==> config.mk <==
export PLATFORM = asap7
export DESIGN_NAME = wm8731_i2c_responder
export DESIGN_NICKNAME = d
export VERILOG_FILES = /design/src/rtl/wm8731_i2c_responder.sv
export SDC_FILE = /design/constraint.sdc
export NUM_CORES = 1
export LEC_CHECK = 0
export BUFFER_PORTS_ARGS = -buffer_cell BUFx4_ASAP7_75t_R
export CORE_MARGIN = 1
export CORE_UTILIZATION = 25
export CORNER = TC
export CTS_BUF_LIST = BUFx8_ASAP7_75t_R BUFx16f_ASAP7_75t_R
export DETAILED_ROUTE_END_ITERATION = 7
export SETUP_SLACK_MARGIN = 50.0
export SKIP_CTS_REPAIR_TIMING = 1
export SLEW_MARGIN = 20
export SYNTH_ARGS = -nofsm -noshare
export SYNTH_HDL_FRONTEND = slang
export SYNTH_SLANG_ARGS = --single-unit
==> constraint.sdc <==
# times in ps, capacitances in fF
create_clock -name clk50MHz -period 458 [get_ports clk50MHz]
set_input_delay 0 -clock clk50MHz [delete_from_list [all_inputs] [get_ports clk50MHz]]
set_output_delay 0 -clock clk50MHz [all_outputs]
set_load 5 [all_outputs]
==> src/rtl/wm8731_i2c_responder.sv <==
// WM8731-style I2C write target: decodes {addr+W, {reg[6:0],d[8]}, d[7:0]} frames,
// ACKs each byte and maintains a 10-entry, 9-bit register file.
module wm8731_i2c_responder #(
    parameter logic [6:0] DEV_ADDR    = 7'h1A,
    parameter int         SYNC_STAGES = 2
) (
    input  logic       clk50MHz,
    input  logic       rst_n,
    input  logic       scl,
    input  logic       sda_in,
    output logic       sda_oe,
    output logic       reg_wr_valid,
    output logic [6:0] reg_wr_addr,
    output logic [8:0] reg_wr_data,
    input  logic [3:0] rd_addr,
    output logic [8:0] rd_data,
    output logic       frame_err,
    output logic       busy
);

    localparam logic [2:0] S_IDLE   = 3'd0;
    localparam logic [2:0] S_ADDR   = 3'd1;
    localparam logic [2:0] S_ACK_A  = 3'd2;
    localparam logic [2:0] S_BYTE1  = 3'd3;
    localparam logic [2:0] S_ACK_1  = 3'd4;
    localparam logic [2:0] S_BYTE2  = 3'd5;
    localparam logic [2:0] S_ACK_2  = 3'd6;
    localparam logic [2:0] S_IGNORE = 3'd7;
    localparam int         NUM_REGS = 10;

    function automatic logic [8:0] reg_default(input int idx);
        case (idx)
            0, 1:    reg_default = 9'h097;
            2, 3:    reg_default = 9'h079;
            4:       reg_default = 9'h00A;
            5:       reg_default = 9'h008;
            6:       reg_default = 9'h09F;
            7:       reg_default = 9'h00A;
            default: reg_default = 9'h000;
        endcase
    endfunction

    logic [SYNC_STAGES-1:0] scl_sync_q, scl_sync_d, sda_sync_q, sda_sync_d;
    logic       scl_prev_q, scl_prev_d, sda_prev_q, sda_prev_d;
    logic [2:0] state_q, state_d, bit_cnt_q, bit_cnt_d;
    logic [7:0] shift_q, shift_d;
    logic       byte_done_q, byte_done_d;
    logic       sda_oe_q, sda_oe_d, busy_q, busy_d;
    logic       wr_valid_q, wr_valid_d, frame_err_q, frame_err_d;
    logic [6:0] wr_addr_q, wr_addr_d, lat_addr_q, lat_addr_d;
    logic [8:0] wr_data_q, wr_data_d;
    logic       lat_d8_q, lat_d8_d;
    logic [8:0] regs_q [NUM_REGS];
    logic [8:0] regs_d [NUM_REGS];

    logic scl_s, sda_s, scl_rise, scl_fall, start_det, stop_det, abort_err;

    assign scl_s     = scl_sync_q[SYNC_STAGES-1];
    assign sda_s     = sda_sync_q[SYNC_STAGES-1];
    assign scl_rise  = scl_s & ~scl_prev_q;
    assign scl_fall  = ~scl_s & scl_prev_q;
    assign start_det = scl_s & scl_prev_q & sda_prev_q & ~sda_s;
    assign stop_det  = scl_s & scl_prev_q & ~sda_prev_q & sda_s;
    assign abort_err = (state_q == S_BYTE1) || (state_q == S_ACK_1) || (state_q == S_BYTE2) ||
                       ((state_q == S_ADDR) && ((bit_cnt_q != 3'd0) || byte_done_q));

    always_comb begin
        // NOTE: every _d gets a default first so no path through this block infers a latch.
        scl_sync_d  = {scl_sync_q[SYNC_STAGES-2:0], scl};
        sda_sync_d  = {sda_sync_q[SYNC_STAGES-2:0], sda_in};
        scl_prev_d  = scl_s;
        sda_prev_d  = sda_s;
        state_d     = state_q;
        bit_cnt_d   = bit_cnt_q;
        shift_d     = shift_q;
        byte_done_d = byte_done_q;
        sda_oe_d    = sda_oe_q;
        busy_d      = busy_q;
        wr_valid_d  = 1'b0;
        frame_err_d = 1'b0;
        wr_addr_d   = wr_addr_q;
        wr_data_d   = wr_data_q;
        lat_addr_d  = lat_addr_q;
        lat_d8_d    = lat_d8_q;
        regs_d      = regs_q;

        if (stop_det) begin
            state_d     = S_IDLE;
            busy_d      = 1'b0;
            sda_oe_d    = 1'b0;
            bit_cnt_d   = 3'd0;
            byte_done_d = 1'b0;
            frame_err_d = abort_err;
        end else if (start_det) begin
            state_d     = S_ADDR;
            busy_d      = 1'b1;
            sda_oe_d    = 1'b0;
            bit_cnt_d   = 3'd0;
            byte_done_d = 1'b0;
        end else if ((state_q == S_ADDR) || (state_q == S_BYTE1) || (state_q == S_BYTE2)) begin
            if (scl_rise && !byte_done_q) begin
                shift_d     = {shift_q[6:0], sda_s};
                bit_cnt_d   = bit_cnt_q + 3'd1;
                byte_done_d = (bit_cnt_q == 3'd7);
            end else if (scl_fall && byte_done_q) begin
                // A full byte is in shift_q; the ACK slot opens on this SCL low phase.
                byte_done_d = 1'b0;
                if (state_q == S_ADDR) begin
                    if (shift_q == {DEV_ADDR, 1'b0}) begin
                        state_d  = S_ACK_A;
                        sda_oe_d = 1'b1;
                    end else begin
                        state_d = S_IGNORE;
                    end
                end else if (state_q == S_BYTE1) begin
                    lat_addr_d = shift_q[7:1];
                    lat_d8_d   = shift_q[0];
                    state_d    = S_ACK_1;
                    sda_oe_d   = 1'b1;
                end else begin
                    state_d    = S_ACK_2;
                    sda_oe_d   = 1'b1;
                    wr_valid_d = 1'b1;
                    wr_addr_d  = lat_addr_q;
                    wr_data_d  = {lat_d8_q, shift_q};
                    for (int i = 0; i < NUM_REGS; i++) begin
                        if (lat_addr_q == 7'd15)
                            regs_d[i] = reg_default(i);
                        else if (lat_addr_q == 7'(i))
                            regs_d[i] = {lat_d8_q, shift_q};
                    end
                end
            end
        end else if ((state_q == S_ACK_A) || (state_q == S_ACK_1) || (state_q == S_ACK_2)) begin
            if (scl_fall) begin
                sda_oe_d = 1'b0;
                state_d  = (state_q == S_ACK_A) ? S_BYTE1 :
                           (state_q == S_ACK_1) ? S_BYTE2 : S_IGNORE;
            end
        end
    end

    always_ff @(posedge clk50MHz or negedge rst_n) begin
        if (!rst_n) begin
            // Idle bus is high; presetting the synchronizers avoids false edges after reset.
            scl_sync_q  <= '1;
            sda_sync_q  <= '1;
            scl_prev_q  <= 1'b1;
            sda_prev_q  <= 1'b1;
            state_q     <= S_IDLE;
            bit_cnt_q   <= 3'd0;
            shift_q     <= 8'd0;
            byte_done_q <= 1'b0;
            sda_oe_q    <= 1'b0;
            busy_q      <= 1'b0;
            wr_valid_q  <= 1'b0;
            frame_err_q <= 1'b0;
            wr_addr_q   <= 7'd0;
            wr_data_q   <= 9'd0;
            lat_addr_q  <= 7'd0;
            lat_d8_q    <= 1'b0;
            // NOTE: the register file is reset on purpose; the codec model must power up at defaults.
            for (int i = 0; i < NUM_REGS; i++) regs_q[i] <= reg_default(i);
        end else begin
            // NOTE: non-blocking assignments keep every flop updating from the same pre-edge values.
            scl_sync_q  <= scl_sync_d;
            sda_sync_q  <= sda_sync_d;
            scl_prev_q  <= scl_prev_d;
            sda_prev_q  <= sda_prev_d;
            state_q     <= state_d;
            bit_cnt_q   <= bit_cnt_d;
            shift_q     <= shift_d;
            byte_done_q <= byte_done_d;
            sda_oe_q    <= sda_oe_d;
            busy_q      <= busy_d;
            wr_valid_q  <= wr_valid_d;
            frame_err_q <= frame_err_d;
            wr_addr_q   <= wr_addr_d;
            wr_data_q   <= wr_data_d;
            lat_addr_q  <= lat_addr_d;
            lat_d8_q    <= lat_d8_d;
            regs_q      <= regs_d;
        end
    end

    always_comb begin
        rd_data = 9'h000;
        for (int i = 0; i < NUM_REGS; i++) begin
            if (rd_addr == 4'(i)) rd_data = regs_q[i];
        end
    end

    assign sda_oe       = sda_oe_q;
    assign busy         = busy_q;
    assign reg_wr_valid = wr_valid_q;
    assign reg_wr_addr  = wr_addr_q;
    assign reg_wr_data  = wr_data_q;
    assign frame_err    = frame_err_q;

endmodule
==> asap7_excerpts/config.mk <==
# From asap7/config.mk (excerpt)
# A value set with ?= is a default, which the design's own settings replace.
export DONT_USE_CELLS          = *x1p*_ASAP7* *xp*_ASAP7*
export DONT_USE_CELLS          += SDF* ICG*
export IO_PLACER_H             ?= M4
export IO_PLACER_V             ?= M5
export PLACE_DENSITY ?= 0.60
export MIN_ROUTING_LAYER       ?= M2
export MIN_CLK_ROUTING_LAYER   ?= M4
export MAX_ROUTING_LAYER       ?= M7
==> asap7_excerpts/tech.lef <==
# From asap7/lef/asap7_tech_1x_201209.lef (excerpt)
LAYER M2
  TYPE ROUTING ;
  DIRECTION HORIZONTAL ;
  WIDTH 0.018 ;
  PITCH 0.045 0.036 ;
END M2
LAYER M3
  TYPE ROUTING ;
  DIRECTION VERTICAL ;
  PITCH 0.036 ;
  WIDTH 0.018 ;
END M3
LAYER M4
  TYPE ROUTING ;
  DIRECTION HORIZONTAL ;
  PITCH 0.048 ;
  WIDTH 0.024 ;
END M4
LAYER M5
  TYPE ROUTING ;
  DIRECTION VERTICAL ;
  PITCH 0.048 ;
  WIDTH 0.024 ;
END M5
LAYER M6
  TYPE ROUTING ;
  DIRECTION HORIZONTAL ;
  PITCH 0.064 ;
  WIDTH 0.032 ;
END M6
LAYER M7
  TYPE ROUTING ;
  DIRECTION VERTICAL ;
  PITCH 0.064 ;
  WIDTH 0.032 ;
  TYPE ROUTING ;
  DIRECTION VERTICAL ;
END M7
# From asap7/lef/asap7sc7p5t_28_R_1x_220121a.lef (excerpt)
SITE asap7sc7p5t
  CLASS CORE ;
  SIZE 0.054 BY 0.270 ;
END asap7sc7p5t
==> asap7_excerpts/setRC.tcl <==
# From asap7/setRC.tcl (excerpt)
# Resistance in kohm and capacitance in fF, per um of wire. Final timing uses extracted values instead.
set_layer_rc -layer M2 -resistance 4.62311E-02 -capacitance 1.84542E-01
set_layer_rc -layer M3 -resistance 3.63251E-02 -capacitance 1.53955E-01
set_layer_rc -layer M4 -resistance 2.03083E-02 -capacitance 1.89434E-01
set_layer_rc -layer M5 -resistance 1.93005E-02 -capacitance 1.71593E-01
set_layer_rc -layer M6 -resistance 1.18619E-02 -capacitance 1.76146E-01
set_layer_rc -layer M7 -resistance 1.25311E-02 -capacitance 1.47030E-01
set_wire_rc -signal -resistance 3.23151E-02 -capacitance 1.73323E-01
set_wire_rc -clock -resistance 5.13971E-02 -capacitance 1.44549E-01
==> asap7_excerpts/cells.lib <==
/* An excerpt, not the whole library; the values are those that the flow read. Cells: for some kinds
   of gate, the type with the most instances after synthesis of run 1. It also covers part of the
   worst setup path after synthesis of run 1. Some of that path's arcs have their delay table, with
   only the index points near the path's slews and loads. Where several tables fit an arc's edges,
   the slowest sets its delay; tables that set no delay on this path are left out. Units and nominal
   conditions, the same in each file, are given once. Other cells, attributes and tables are
   omitted. */
/* asap7/lib/NLDM/asap7sc7p5t_INVBUF_RVT_TT_nldm_220122.lib.gz */
library (asap7sc7p5t_INVBUF_RVT_TT_nldm_211120) {
  delay_model : table_lookup;
  capacitive_load_unit (1,ff);
  leakage_power_unit : "1pW";
  time_unit : "1ps";
  voltage_unit : "1V";
  nom_temperature : 25;
  nom_voltage : 0.7;
  operating_conditions (PVT_0P7V_25C) {
    process : 1;
    temperature : 25;
    voltage : 0.7;
  }
  lu_table_template (delay_template_7x7_x1) {
    variable_1 : input_net_transition;
    variable_2 : total_output_net_capacitance;
  }
  cell (BUFx12f_ASAP7_75t_R) {
    area : 0.26244;
    pin (Y) {
      direction : output;
      function : "A";
      timing () {
        related_pin : "A";
        timing_sense : positive_unate;
        timing_type : combinational;
        cell_fall (delay_template_7x7_x1) {
          index_1 ("5, 10, 20");
          index_2 ("5.76, 11.52");
          values ( \
            "16.2531, 18.6136", \
            "18.1214, 20.4883", \
            "21.6225, 23.9807" \
          );
        }
      }
    }
    pin (A) {
      direction : input;
      capacitance : 2.34288;
    }
  }
}
/* asap7/lib/NLDM/asap7sc7p5t_OA_RVT_TT_nldm_211120.lib.gz */
library (asap7sc7p5t_OA_RVT_TT_nldm_211120) {
  lu_table_template (delay_template_7x7_x1) {
    variable_1 : input_net_transition;
    variable_2 : total_output_net_capacitance;
  }
  cell (OA21x2_ASAP7_75t_R) {
    area : 0.10206;
    leakage_power () {
      value : 177.822;
    }
    pin (Y) {
      direction : output;
      function : "(A1 * B) + (A2 * B)";
      timing () {
        related_pin : "B";
        timing_sense : positive_unate;
        timing_type : combinational;
        when : "(A1 * !A2)";
        cell_rise (delay_template_7x7_x1) {
          index_1 ("10, 20");
          index_2 ("1.44, 2.88");
          values ( \
            "22.9436, 26.6196", \
            "25.2324, 28.9025" \
          );
        }
      }
    }
    pin (A1) {
      direction : input;
      capacitance : 0.554684;
    }
    pin (A2) {
      direction : input;
      capacitance : 0.584891;
    }
    pin (B) {
      direction : input;
      capacitance : 0.572654;
    }
  }
}
/* asap7/lib/NLDM/asap7sc7p5t_SEQ_RVT_TT_nldm_220123.lib */
library (asap7sc7p5t_SEQ_RVT_TT_nldm_220123) {
  lu_table_template (delay_template_7x7) {
    variable_1 : input_net_transition;
    variable_2 : total_output_net_capacitance;
  }
  cell (DFFASRHQNx1_ASAP7_75t_R) {
    area : 0.37908;
    leakage_power () {
      value : 288.555;
    }
    pin (QN) {
      direction : output;
      function : "IQN";
      timing () {
        related_pin : "CLK";
        timing_sense : non_unate;
        timing_type : rising_edge;
        cell_fall (delay_template_7x7) {
          index_1 ("5, 10");
          index_2 ("0.72, 1.44");
          values ( \
            "52.3163, 58.133", \
            "54.0278, 59.8579" \
          );
        }
      }
    }
    pin (CLK) {
      direction : input;
      capacitance : 0.462899;
    }
    pin (D) {
      direction : input;
      capacitance : 0.561679;
    }
    pin (RESETN) {
      direction : input;
      capacitance : 0.73979;
    }
    pin (SETN) {
      direction : input;
      capacitance : 1.07945;
    }
    ff (IQN,IQNN) {
      clear : "!SETN";
      clocked_on : "CLK";
      next_state : "!D";
      preset : "!RESETN";
    }
  }
}
/* asap7/lib/NLDM/asap7sc7p5t_SIMPLE_RVT_TT_nldm_211120.lib.gz */
library (asap7sc7p5t_SIMPLE_RVT_TT_nldm_211120) {
  lu_table_template (delay_template_7x7_x1) {
    variable_1 : input_net_transition;
    variable_2 : total_output_net_capacitance;
  }
  cell (NAND2x1_ASAP7_75t_R) {
    area : 0.08748;
    leakage_power () {
      value : 91.2355;
    }
    pin (Y) {
      direction : output;
      function : "(!A) + (!B)";
    }
    pin (A) {
      direction : input;
      capacitance : 0.990183;
    }
    pin (B) {
      direction : input;
      capacitance : 0.990331;
    }
  }
  cell (NAND2x2_ASAP7_75t_R) {
    area : 0.1458;
    pin (Y) {
      direction : output;
      function : "(!A) + (!B)";
      timing () {
        related_pin : "B";
        timing_sense : negative_unate;
        timing_type : combinational;
        cell_rise (delay_template_7x7_x1) {
          index_1 ("5, 10");
          index_2 ("1.44, 2.88, 5.76");
          values ( \
            "8.55846, 11.6375, 17.5814", \
            "10.295, 13.3457, 19.2224" \
          );
        }
      }
    }
    pin (A) {
      direction : input;
      capacitance : 1.92205;
    }
    pin (B) {
      direction : input;
      capacitance : 2.03952;
    }
  }
  cell (OR2x2_ASAP7_75t_R) {
    area : 0.08748;
    pin (Y) {
      direction : output;
      function : "(A) + (B)";
      timing () {
        related_pin : "A";
        timing_sense : positive_unate;
        timing_type : combinational;
        cell_fall (delay_template_7x7_x1) {
          index_1 ("10, 20");
          index_2 ("1.44, 2.88");
          values ( \
            "24.6665, 28.09", \
            "27.2694, 30.695" \
          );
        }
      }
    }
    pin (A) {
      direction : input;
      capacitance : 0.506717;
    }
    pin (B) {
      direction : input;
      capacitance : 0.520764;
    }
  }
  cell (OR5x1_ASAP7_75t_R) {
    area : 0.11664;
    pin (Y) {
      direction : output;
      function : "(A) + (B) + (C) + (D) + (E)";
      timing () {
        related_pin : "E";
        timing_sense : positive_unate;
        timing_type : combinational;
        cell_fall (delay_template_7x7_x1) {
          index_1 ("10, 20");
          index_2 ("0.72, 1.44, 2.88");
          values ( \
            "46.5301, 51.051, 58.3369", \
            "48.4148, 52.9409, 60.2208" \
          );
        }
      }
    }
    pin (A) {
      direction : input;
      capacitance : 0.516661;
    }
    pin (B) {
      direction : input;
      capacitance : 0.469667;
    }
    pin (C) {
      direction : input;
      capacitance : 0.468006;
    }
    pin (D) {
      direction : input;
      capacitance : 0.468636;
    }
    pin (E) {
      direction : input;
      capacitance : 0.505944;
    }
  }
}
---- Yosys cells after proc, flatten, opt, wreduce, memory -nomap -nowiden ----
Index checks and enable logic that the tools add are counted.
storage, ports and cells
  bits in registers ....................... 139
  bits of input ports ..................... 8
  output and inout bits ................... 29
  logic and storage cells ................. 191
operators by class
  add/sub/neg operators ................... 1
  equality and inequality tests ........... 30
  multiplexer cells ....................... 70
  bitwise logic cells ..................... 16
  reductions and logical operators ........ 48
operators by type and width
  cell                                            number
  two-way mux 9 bit                               30
  AND reduction 8 bit                             10
  two-way mux 3 bit                               14
  == test 7 x 3 -> 1 bit (second input constant)  4
  two-way mux 1 bit                               24
  nonzero test 2 bit                              11
  == test 7 x 4 -> 1 bit (second input constant)  3
  == test 4 x 3 -> 1 bit (second input constant)  4
  == test 7 x 2 -> 1 bit (second input constant)  2
  AND reduction 7 bit                             2
  == test 3 bit (second input constant)           4
  nonzero test 4 bit                              3
  NOT 1 bit                                       9
  nonzero test 3 bit                              3
  == test 4 x 2 -> 1 bit (second input constant)  2
  == test 4 bit (second input constant)           2
  == test 8 x 6 -> 1 bit (second input constant)  1
  logical OR 1 bit                                8
  AND reduction 4 bit                             2
  AND 1 bit                                       7
  == test 7 x 1 -> 1 bit (second input constant)  1
  zero test 7 bit                                 1
  == test 3 x 2 -> 1 bit (second input constant)  2
  != test 5 x 4 -> 1 bit (second input constant)  1
  11 further kinds                                15

---- Depth between registers and ports, before layout ----
Gate-level depths: netlist of run 1.
  depth after elaboration ................. 11
  gate-level depth with buffers ........... 9
  depth with buffers taken out ............ 6

---- Least setup slack after synthesis of run 1 ----
OpenSTA, ideal clock, no wires.
  path type ............................... flip-flop to flip-flop
  start point ............................. reg state_q[0]
  end point ............................... reg regs_q[8] (netlist name)
  setup time .............................. 19.0 ps
  arrival ................................. 305.7 ps
  data required time ...................... 439.0 ps
  path slack .............................. 133.3 ps
  cell stages (with the launch flop) ...... 10
  buffers on the path ..................... 4
  clock period less this slack ............ 324.7 ps
  cell sequence ........................... DFFASRHQNx1 BUFx6f OR2x2 OR5x1 BUFx6f OR5x1 BUFx6f BUFx12f NAND2x2 OA21x2
between the ends
  word-level cells in the longest chain between the ends .. 4
  elaborated cells between the ends (all ways) .. 8
  those cells by class .................... eq/ne: 3; bitwise: 2; reduce/logical: 3
RTL lines
  what                                                              line           RTL
  start, declared                                                   45             logic [2:0] state_q, state_d, bit_cnt_q, bit_cnt_d;
  start signal, assigned                                            170            state_q <= state_d;
  == test 3 x 1 -> 1 bit or == test 3 x 2 -> 1 bit (tied branches)  100, 108, 115
  logical OR 1 bit (2 in series)                                    100            end else if ((state_q == S_ADDR) || (state_q == S_BYTE1) || (state_q == S_BYTE2)) begin
  AND reduction 8 bit (no source line) *                            n/a
  end signal, assigned                                              182            regs_q <= regs_d;
  end, declared                                                     53             logic [8:0] regs_q [NUM_REGS];
Mark *: on every way between the ends. The rest lies on a longest branch, timed or not.
A chain may end at the register's enable or synchronous reset.

---- Worst setup path in the final report of run 1 ----
  start point ............................. reg lat_addr_q[4]
  end point ............................... reg regs_q[85] (netlist name)
between the ends
  word-level cells in the longest chain between the ends .. 3
  elaborated cells between the ends (all ways) .. 5
  those cells by class .................... eq/ne: 1; mux: 1; reduce/logical: 3
RTL lines
  what                                                       line      RTL
  start, declared                                            50        logic [6:0] wr_addr_q, wr_addr_d, lat_addr_q, lat_addr_d;
  start signal, assigned                                     180       lat_addr_q <= lat_addr_d;
  == test 7 x 4 -> 1 bit or zero test 7 bit (tied branches)  127, 129
  nonzero test 2 bit (no source line)                        n/a
  AND reduction 8 bit (no source line)                       n/a
Several ways; a longest one is shown, not always the timed one.

---- The excerpt's cells in the synthesized netlist of run 1 ----
instances and area
  cell type         number  area of all instances (um^2)
  DFFASRHQNx1       139     52.692
  NAND2x1           126     11.022
  OA21x2            112     11.431
  OR2x2             7       0.612
  OR5x1             5       0.583
  BUFx12f           2       0.525
  NAND2x2           2       0.292
  other types (29)  255     25.107
  all cells         648     102.264

---- Cell delays on the worst setup path before layout of run 1 ----
OpenSTA, ideal clock, no wires.
start of the path
  path type ............................... flip-flop to flip-flop
  launch clock arrival .................... 0.0 ps
arcs
  cell type    arc      transitions  input slew (ps)  load capacitance (fF)  cell delay (ps)  arrival at the output (ps)
  DFFASRHQNx1  CLK->QN  rise->fall   0.0              1.20                   54.5             54.5
  BUFx6f       A->Y     fall->fall   25.6             6.81                   25.9             80.4
  OR2x2        A->Y     fall->fall   12.8             1.05                   24.5             104.9
  OR5x1        E->Y     fall->fall   10.8             1.20                   49.7             154.6
  BUFx6f       A->Y     fall->fall   20.3             8.52                   25.4             179.9
  OR5x1        C->Y     fall->fall   14.5             1.20                   48.1             228.0
  BUFx6f       A->Y     fall->fall   19.9             10.26                  26.4             254.4
  BUFx12f      A->Y     fall->fall   16.4             7.06                   20.9             275.3
  NAND2x2      B->Y     fall->rise   9.5              0.57                   8.3              283.6
  OA21x2       B->Y     rise->rise   16.3             0.56                   22.1             305.7
at the end point
  arrival ................................. 305.7 ps
  data required time ...................... 439.0 ps
  path slack .............................. 133.3 ps

==> metrics.yaml, run 1 <==
outcome: "complete, but fails checks"
violations: "negative hold slack"
syn_area_per_cell_sq_um: 0.158
io_pins: 37
synthSimpleGateAreaFrac_pct: 20.1
synth_top_area_share_pct: 51.5
yosysTopAreaCell: "DFFASRHQNx1"
vias: 6719
cp.required_ps: 514
combPwrFrac_pct: 16.1
register_area_sq_um: 52.7
seq_power_share_pct: 32.2
grt_max_degree: 82
ys_seq_area_share_pct: 51.5
grt_overflow: 0
drtPass1Iterations: 4
post-place-ws_ps: 84.7
grt_pass1_vias: 5720
syn_to_final_growth_pct: 18.1
drc: 0
die_area_sq_um: 494
hp-class: "in2async"
wl_microns: 2140
min_period_ps: 381
core_area_sq_um: 404
leakage_nw: 93.0
finalSetupViolations: 0
maxCapViolCount: 0
slew_headroom_pct: 13.5
slew_violations: 0
tightest_slew_ps: 277
clock-sinks: 139
numCtsBuffers: 17
setup_tns_ps: 0
initial_utilization_pct: 25.3
p_sw_mw: 0.290
switching_share_pct: 32.9
arrival_ps: 437
finalCritPeriodShare_pct: 83.1
path_clk_slew_ps: 13
synth-seq-cells: 139
drt_first_iter_violations: 263
tritoncts: "done"
n_antenna_cell: 0
startpoint_type: "flip-flop"
dieWidth_microns: 22.2
synth_compound_area_share_pct: 20.8
cp_cell_sequence: "NAND3x1, OR5x1, AO21x1, NAND2x1, OA21x2"
syn_area_sq_um: 102
synth-async-reset-ratio_pct: 100
synth_xor_area_share_pct: 0.941
worstSetupPathType: "reg2reg"
layout-drive-gt1-share_pct: 30.0
rsz0062_at_grt: "false"
wire_per_inst_microns: 2.19
place_congestion: 0.541
power.internal_mw: 0.591
synth.distinct_cells: 36
finalClockSkew_ps: 6.50
synth_comb_area_leader: "compound AO/OA/AOI/OAI gates"
num_rows: 74
numPortBuffers: 36
cts_htree_levels: 4
post-synth-top-count-cell: "DFFASRHQNx1"
dieHeight_microns: 22.2
cts_root_buffer: "BUFx8"
ant_nets: 0
hold_viol: 3
avgViaCountPerCell: 6.86
synthAdderAreaFrac_pct: 0
max_freq_ghz: 2.63
grt_pass1_wl_microns: 3300
synth_cells: 648
synthTopCellsByArea: "DFFASRHQNx1 (52%), OA21x2 (11%), NAND2x1 (11%), OAI22x1 (2.9%), INVx1 (2.1%)"
fin_ws_ps: 77.4
cp_max_fo: 18
yosysWarnings: 1
cp-end-kind: "flip-flop"
insertion_delay_ps: 79
fin_hold_ws_ps: -3.54
multi_input_area_sq_um: 42.9
critical_path.max_stage_delay_ps: 91
power-per-cell-area_nw_per_um2: 7290
nNetsFinal: 826
dp_hpwl_microns: 1470
fillers: 1778
ys_top_cells_by_count: "DFFASRHQNx1 (139), NAND2x1 (126), OA21x2 (112)"
clockBufferDepth: 2
pwr-share-clk_pct: 51.7
cp_slowest_cell: "AO21x1"
irDropWorstVdd_v: 0.00300
grtUsageTotal_pct: 5.36
ys.flop_type: "DFFASRHQNx1"
[metrics by stage]
stage	instances	util (%)	area (sq um)	hold slack [ps]	power (mW)
3_3_place_gp	933	28.0	113	12.6	0.428
6_report	979	29.9	121	-3.54	0.880
3_5_place_dp	933	28.0	113	12.6	0.428
2_1_floorplan	786	-	108	-26.7	0.393
4_1_cts	965	29.7	120	-73.1	0.884
5_1_grt	979	29.9	121	0.522	0.909
[metal layers]
metal  GRT usage [%]  routed length, microns  vias to the layer above
M5             0.901                      21                        0
M3              9.45                     979                      354
M4              1.80                     178                       31
M2              14.3                     964                     3922
M6                 0                       0                        0
M1                 -                       -                     2412
M7                 0                       0                        -
[cell type report]
class | count | share of cell area, %
inverter | 51 | 1.88
tie | 139 | 5.04
tap | 148 | 3.57
clock buffer | 23 | 5.27
sequential | 139 | 43.6
multi-input combinational | 411 | 35.5
clock inverter | 9 | 0.459
timing repair buffer | 59 | 4.64
[final timing paths]
path,slack (ps),from,end,depth (start not counted)
worst max-delay path,77,lat_addr_q[4],regs_q[85],5
worst min-delay path,-4,rst_n,regs_q[86],5
worst max register to register,77,lat_addr_q[4],regs_q[85],5
worst min register to register,47,sda_sync_q[0],sda_sync_q[1],1
max in group asynchronous,312,rst_n,regs_q[72],5
min in group clk50MHz,14,scl,scl_sync_q[0],6
[power groups by stage]
| stage | registers (mW) | clock network (mW) | logic (mW) |
|---|---|---|---|
| global placement | 0.288 | 0 | 0.140 |
| CTS | 0.284 | 0.460 | 0.140 |
| detailed placement | 0.288 | 0 | 0.140 |
| global route | 0.286 | 0.471 | 0.151 |
| floorplan | 0.265 | 0 | 0.128 |
| finish | 0.284 | 0.455 | 0.142 |
[kinds of logic after synthesis]
group,count (synthesis)
compound gates,182
other cells,1
simple gates,223
xor+xnor,6
flops,139
buf+inv,97
[cell usage in the layout (no fill, tap or decap), types with 8 or more instances in the layout]
| cell | n |
|---|---|
| AND2x2 | 16 |
| AND4x1 | 8 |
| BUFx16f | 16 |
| BUFx2 | 14 |
| BUFx3 | 8 |
| BUFx4 | 36 |
| DFFASRHQNx1 | 139 |
| INVx1 | 54 |
| NAND2x1 | 126 |
| NOR2x1 | 16 |
| OA21x2 | 112 |
| OA222x2 | 9 |
| OAI22x1 | 20 |
| OR3x1 | 12 |
| OR4x1 | 17 |
| TIEHIx1 | 139 |
[flip-flops by register name, summed over array words and instances (netlist names)]
register and count:
shift_q 8, lat_d8_q 1, sda_sync_q 2, reg_wr_addr 7, scl_prev_q 1, state_q 3, busy 1, frame_err 1
regs_q 90, byte_done_q 1, reg_wr_data 9, lat_addr_q 7, sda_oe 1, bit_cnt_q 3, reg_wr_valid 1, scl_sync_q 2
sda_prev_q 1
[critical path, delay by kind of cell (launching register included)]
| kind | cells | cell delay, ps |
|---|---|---|
| flip-flops | 1 | 78 |
| AND/OR/NAND/NOR | 3 | 156 |
| AO/OA/AOI/OAI | 2 | 116 |
No activity file was read; power rests on OpenSTA's default activity.
==> run 2: changes to the inputs <==
Clock period 458 ps to 360 ps, I/O delays scaled along.
==> run 2 against run 1 <==
Against the previous run:
- the run now ends clean
- die area did not move
- final cell count rose by 4.0%
- clock power rose by 19%
- sequential cell count did not move
- hold slack improved by 14 ps
- fmax rose by 22%
- first-iteration DRC count fell by 35%
- non-clock buffer count rose by 39
- register-to-register slack got worse by 30 ps
==> metrics.yaml, run 2 (same netlist as run 1, synthesis figures left out) <==
outcome: "complete, no violations"
placedCellCount: 951  # +1.9%
grt_overflow: 0  # unchanged
dieWidth_microns: 22.2  # unchanged
path_common_cell: "BUFx3"
power.internal_mw: 0.726  # +23%
grt_pass1_vias: 6040  # +5.6%
cp_num_buf_inv: 3  # +3
clock-sinks: 139  # unchanged
finalClockSkew_ps: 10.7  # +4.16 ps
vias: 6911  # +2.9%
cts_root_buffer: "BUFx8"
nNetsFinal: 865  # +4.7%
wl_microns: 2240  # +4.3%
cp_max_fo: 33  # +15
leakage_nw: 101  # +9.0%
cpLargestDelayFamily: "simple AND/OR/NAND/NOR gates"
switching_share_pct: 33.6  # +0.72 points
slew_headroom_pct: 33.8  # +20 points
post-place-ws_ps: 41.9  # -42.8 ps
syn_to_final_growth_pct: 21.5
cp_slowest_cell: "OR5x2"
drc: 0  # unchanged
layout_common_cells: "DFFASRHQNx1 (139), TIEHIx1 (139), NAND2x1 (125)"
place_area_sq_um: 114  # +1.4%
wl_m3_microns: 1040  # +6.2%
initial_utilization_pct: 25.3  # unchanged
stdcell_area_sq_um: 124  # +2.9%
numPortBuffers: 36  # unchanged
largest_register_ffs: 90  # unchanged
cp_cell_sequence: "OR2x2, OR5x2, BUFx3, INVx4, BUFx3, OA21x2"
p_sw_mw: 0.368  # +27%
utilization_pct: 30.8  # +0.88 points
rsz0062_at_grt: "true"
critical_path.max_stage_delay_ps: 63  # -28 ps
grt_max_degree: 41  # -50%
grt_pass1_wl_microns: 3380  # +2.4%
maxCapViolCount: 0  # unchanged
fin_hold_ws_ps: 10.7  # +14.2 ps
top_register: "regs_q"
fin_ws_ps: 47.4  # -30.0 ps
drtPass1Iterations: 5  # +1
wl_m2_microns: 963  # -0.10%
power-per-cell-area_nw_per_um2: 8800  # +21%
grtUsageTotal_pct: 5.56  # +0.20 points
max_freq_ghz: 3.20  # +22%
tritoncts: "done"
hold_viol: 0  # -3
finalSetupViolations: 0  # unchanged
die_area_sq_um: 494  # unchanged
ant_nets: 0  # unchanged
arrival_ps: 371  # -66 ps
tightest_slew_ps: 212  # -64.8 ps
finalCritPeriodShare_pct: 86.8  # +3.7 points
worstSetupPathType: "reg2reg"
layout-drive-gt1-share_pct: 33.4  # +3.5 points
numCtsBuffers: 17  # unchanged
place_congestion: 0.561  # +3.6%
path_clk_slew_ps: 13  # about the same
insertion_delay_ps: 82  # +3 ps
wire_per_inst_microns: 2.20  # +0.34%
drt_first_iter_violations: 171  # -35%
seq_power_share_pct: 31.0  # -1.2 points
cp-end-kind: "flip-flop"
slew_violations: 0  # unchanged
startpoint_type: "flip-flop"
io_pins: 37  # unchanged
core_area_sq_um: 404  # unchanged
setup_tns_ps: 0  # unchanged
hp-class: "in2async"
cp.required_ps: 418  # -96 ps
clockBufferDepth: 2  # unchanged
cts_htree_levels: 4  # unchanged
n_antenna_cell: 0  # unchanged
dr_wl_m4_microns: 193  # +8.4%
avgViaCountPerCell: 6.79  # -1.1%
instances_no_fill: 1018  # +4.0%
min_period_ps: 313  # -68.0 ps
irDropWorstVdd_v: 0.00437  # +45%
num_rows: 74  # unchanged
power_mw: 1.09  # +24%
dieHeight_microns: 22.2  # unchanged
dp_hpwl_microns: 1520  # +3.1%
combPwrFrac_pct: 19.5  # +3.4 points
pwr-share-clk_pct: 49.5  # -2.2 points
[run 2: cell types whose count changed in the layout (fill, tap and decap cells not counted), moves of 2 or more]
cell / change
BUFx2: +4
BUFx3: +24
BUFx4f: +2
BUFx6f: +9
BUFx8: -4
INVx2: +7
INVx4: -2
[run 2: final timing paths]
kind	startpoint	to	slack, ps	cells after the start
setup / recovery	byte_done_q	reg_wr_data[3]	47	6
hold / removal	rst_n	shift_q[3]	11	6
setup reg to reg	byte_done_q	reg_wr_data[3]	47	6
hold reg to reg	scl_sync_q[0]	scl_sync_q[1]	47	1
max in group asynchronous	rst_n	regs_q[85]	211	6
min in group clk50MHz	sda_in	sda_sync_q[0]	13	6
[run 2: final cells by class]
| class | instances | area, sq um |
|---|---|---|
| fillers | 1769 | 279 |
| multi-input cells | 411 | 42.9 |
| clock inverters | 13 | 0.729 |
| well taps | 148 | 4.32 |
| flip-flops and latches | 139 | 52.7 |
| clock buffers | 19 | 5.66 |
| repair buffers | 98 | 9.59 |
| tie cells | 139 | 6.08 |
| inverters | 51 | 2.29 |
[run 2: per-layer routing]
metal  vias up  share of wire, %  global-route usage (%)
M2        4004                43                    14.4
M1        2490                 -                       -
M5           0               1.7                    1.23
M3         381                47                    10.0
M7           -                 0                       0
M4          36               8.6                    1.83
M6           0                 0                       0
[run 2: worst reg2reg max path, stage by stage (launching register included)]
cell and delay [ps]:
DFFASRHQNx1 60, OR2x2 29, OR5x2 63, BUFx3 30, INVx4 8, BUFx3 49
OA21x2 53
[run 2: power groups by stage]
stage               Sequential, mW  Clock, mW  Combinational, mW
floorplan                    0.337          0              0.163
global placement             0.346          0              0.210
detailed placement           0.345          0              0.210
CTS                          0.340      0.546              0.210
global route                 0.342      0.562              0.226
finish                       0.339      0.541              0.213
==> run 3: changes to the inputs <==
Settings changed: GPL_TIMING_DRIVEN set to 0.
==> run 3 against run 2 <==
Against the previous run:
- sequential share of layout area shrank 3.1 points
- worst setup slack got worse by 32 ps
- die area unchanged
- global-route usage is 0.099 points higher
- final cell count up 6.0%
- non-clock buffer count increased by 60
- sequential power shrank 1%
- critical path type unchanged
- largest cell class unchanged
==> metrics.yaml, run 3 (same netlist as run 1, synthesis figures left out) <==
post-place-ws_ps: 6.14  # -35.8 ps
grt_pass1_wl_microns: 3440  # +1.9%
nNetsFinal: 926  # +7.1%
finalCritPeriodShare_pct: 95.6  # +8.8 points
place_congestion: 0.556  # -0.84%
wire_per_inst_microns: 2.17  # -1.1%
rsz0062_at_grt: "true"
clock-sinks: 139  # unchanged
reg2reg_to: "regs_q[8]"
worstSetupPathType: "reg2reg"
layout-drive-gt1-share_pct: 40.3  # +6.8 points
core_area_sq_um: 404  # unchanged
top_register: "regs_q"
r2r-start: "state_q[0]"
outcome: "complete, no violations"
grt_max_degree: 59  # +44%
min_period_ps: 344  # +31.6 ps
grtUsageTotal_pct: 5.66  # +0.099 points
finalSetupViolations: 0  # unchanged
num_rows: 74  # unchanged
drt_first_iter_violations: 164  # -4.1%
tightest_slew_ps: 170  # -41.8 ps
fin_ws_ps: 15.8  # -31.6 ps
tritoncts: "done"
instances_no_fill: 1079  # +6.0%
setup_tns_ps: 0  # unchanged
rrSetupSlack_ps: 16  # -32 ps
cp_max_fo: 10  # -70%
cts_htree_levels: 4  # unchanged
worstRegToRegCells: 9  # +3
numCtsBuffers: 17  # unchanged
initial_utilization_pct: 25.3  # unchanged
path_clk_slew_ps: 12  # about the same
irDropWorstVdd_v: 0.00455  # +4.2%
cp-end-kind: "flip-flop"
syn_to_final_growth_pct: 31.2
power-per-cell-area_nw_per_um2: 8370  # -4.9%
ant_nets: 0  # unchanged
max_freq_ghz: 2.91  # -9.2%
slew_headroom_pct: 46.8  # +13 points
die_area_sq_um: 494  # unchanged
wl_microns: 2340  # +4.8%
cts_root_buffer: "BUFx8"
place_area_sq_um: 117  # +2.3%
hp-class: "in2async"
avgViaCountPerCell: 6.65  # -2.0%
dieWidth_microns: 22.2  # unchanged
cp.required_ps: 418  # about the same
vias: 7178  # +3.9%
clockBufferDepth: 2  # unchanged
maxCapViolCount: 0  # unchanged
arrival_ps: 402  # +31 ps
leakage_nw: 125  # +24%
layout_common_cells: "DFFASRHQNx1 (139), TIEHIx1 (139), OA21x2 (112)"
drc: 0  # unchanged
n_antenna_cell: 0  # unchanged
dieHeight_microns: 22.2  # unchanged
insertion_delay_ps: 79  # -3 ps
stdcell_area_sq_um: 134  # +8.0%
slew_violations: 0  # unchanged
largest_register_ffs: 90  # unchanged
startpoint_type: "flip-flop"
hold_viol: 0  # unchanged
numPortBuffers: 33  # -8.3%
dp_hpwl_microns: 1580  # +3.9%
grt_overflow: 0  # unchanged
fin_hold_ws_ps: 7.88  # -2.81 ps
drtPass1Iterations: 3  # -2
io_pins: 37  # unchanged
placedCellCount: 969  # +1.9%
grt_pass1_vias: 5959  # -1.3%
finalClockSkew_ps: 6.35  # -4.31 ps
## run 3: changes by cell type in the layout (fill, tap and decap cells not counted), moves of 3 or more
| cell | delta |
|---|---|
| BUFx4 | -4 |
| BUFx2 | +19 |
| BUFx6f | +33 |
| BUFx12f | +4 |
| NAND2x2 | +20 |
| INVx4 | +3 |
| BUFx3 | +8 |
| NAND2x1 | -20 |
## run 3: worst max-delay path by stage
stage	from	end	slack [ps]	cells after the start
4_1_cts	state_q[1]	regs_q[8]	0.2	8
3_5_place_dp	state_q[1]	regs_q[8]	6	8
5_1_grt	state_q[0]	regs_q[8]	6	9
3_3_place_gp	state_q[1]	regs_q[80]	5	8
6_report	state_q[0]	regs_q[8]	16	9
2_1_floorplan	state_q[0]	regs_q[8]	42	9
## run 3: cell type report
type / count / area [sq um]
tap: 148 / 4.32
buffer: 46 / 5.50
clock buffer: 18 / 5.48
timing repair buffer: 112 / 12.3
tie: 139 / 6.08
inverter: 51 / 2.30
clock inverter: 14 / 0.977
sequential: 139 / 52.7
multi-input combinational: 412 / 44.6
fill: 1813 / 269
## run 3: per-stage QoR
step	power [mW]	utilization, %
2_1_floorplan	0.500	-
3_3_place_gp	0.554	28.8
3_5_place_dp	0.558	29.0
4_1_cts	1.11	30.6
5_1_grt	1.16	33.3
6_report	1.12	33.3
## run 3: report_power, final
group	total, mW	internal (mW)	leakage (nW)	switching (mW)
Combinational	0.238	0.0898	95.4	0.148
Sequential	0.335	0.311	20.3	0.0241
Clock	0.550	0.335	9.66	0.215
Total	1.12	0.735	125	0.387
## run 3: metal layers
layer	routed length, microns	track usage (%)
M7	0	0
M6	0	0
M5	36	1.30
M4	169	1.46
M3	1130	10.2
M2	1010	15.0
## run 3: worst max-delay path, stage by stage (launching register included)
cell and delay (ps):
DFFASRHQNx1 59, BUFx6f 24, OR2x2 24, OR5x1 47, BUFx6f 25, OR5x1 53, BUFx6f 27, BUFx12f 23
NAND2x2 10, OA21x2 23
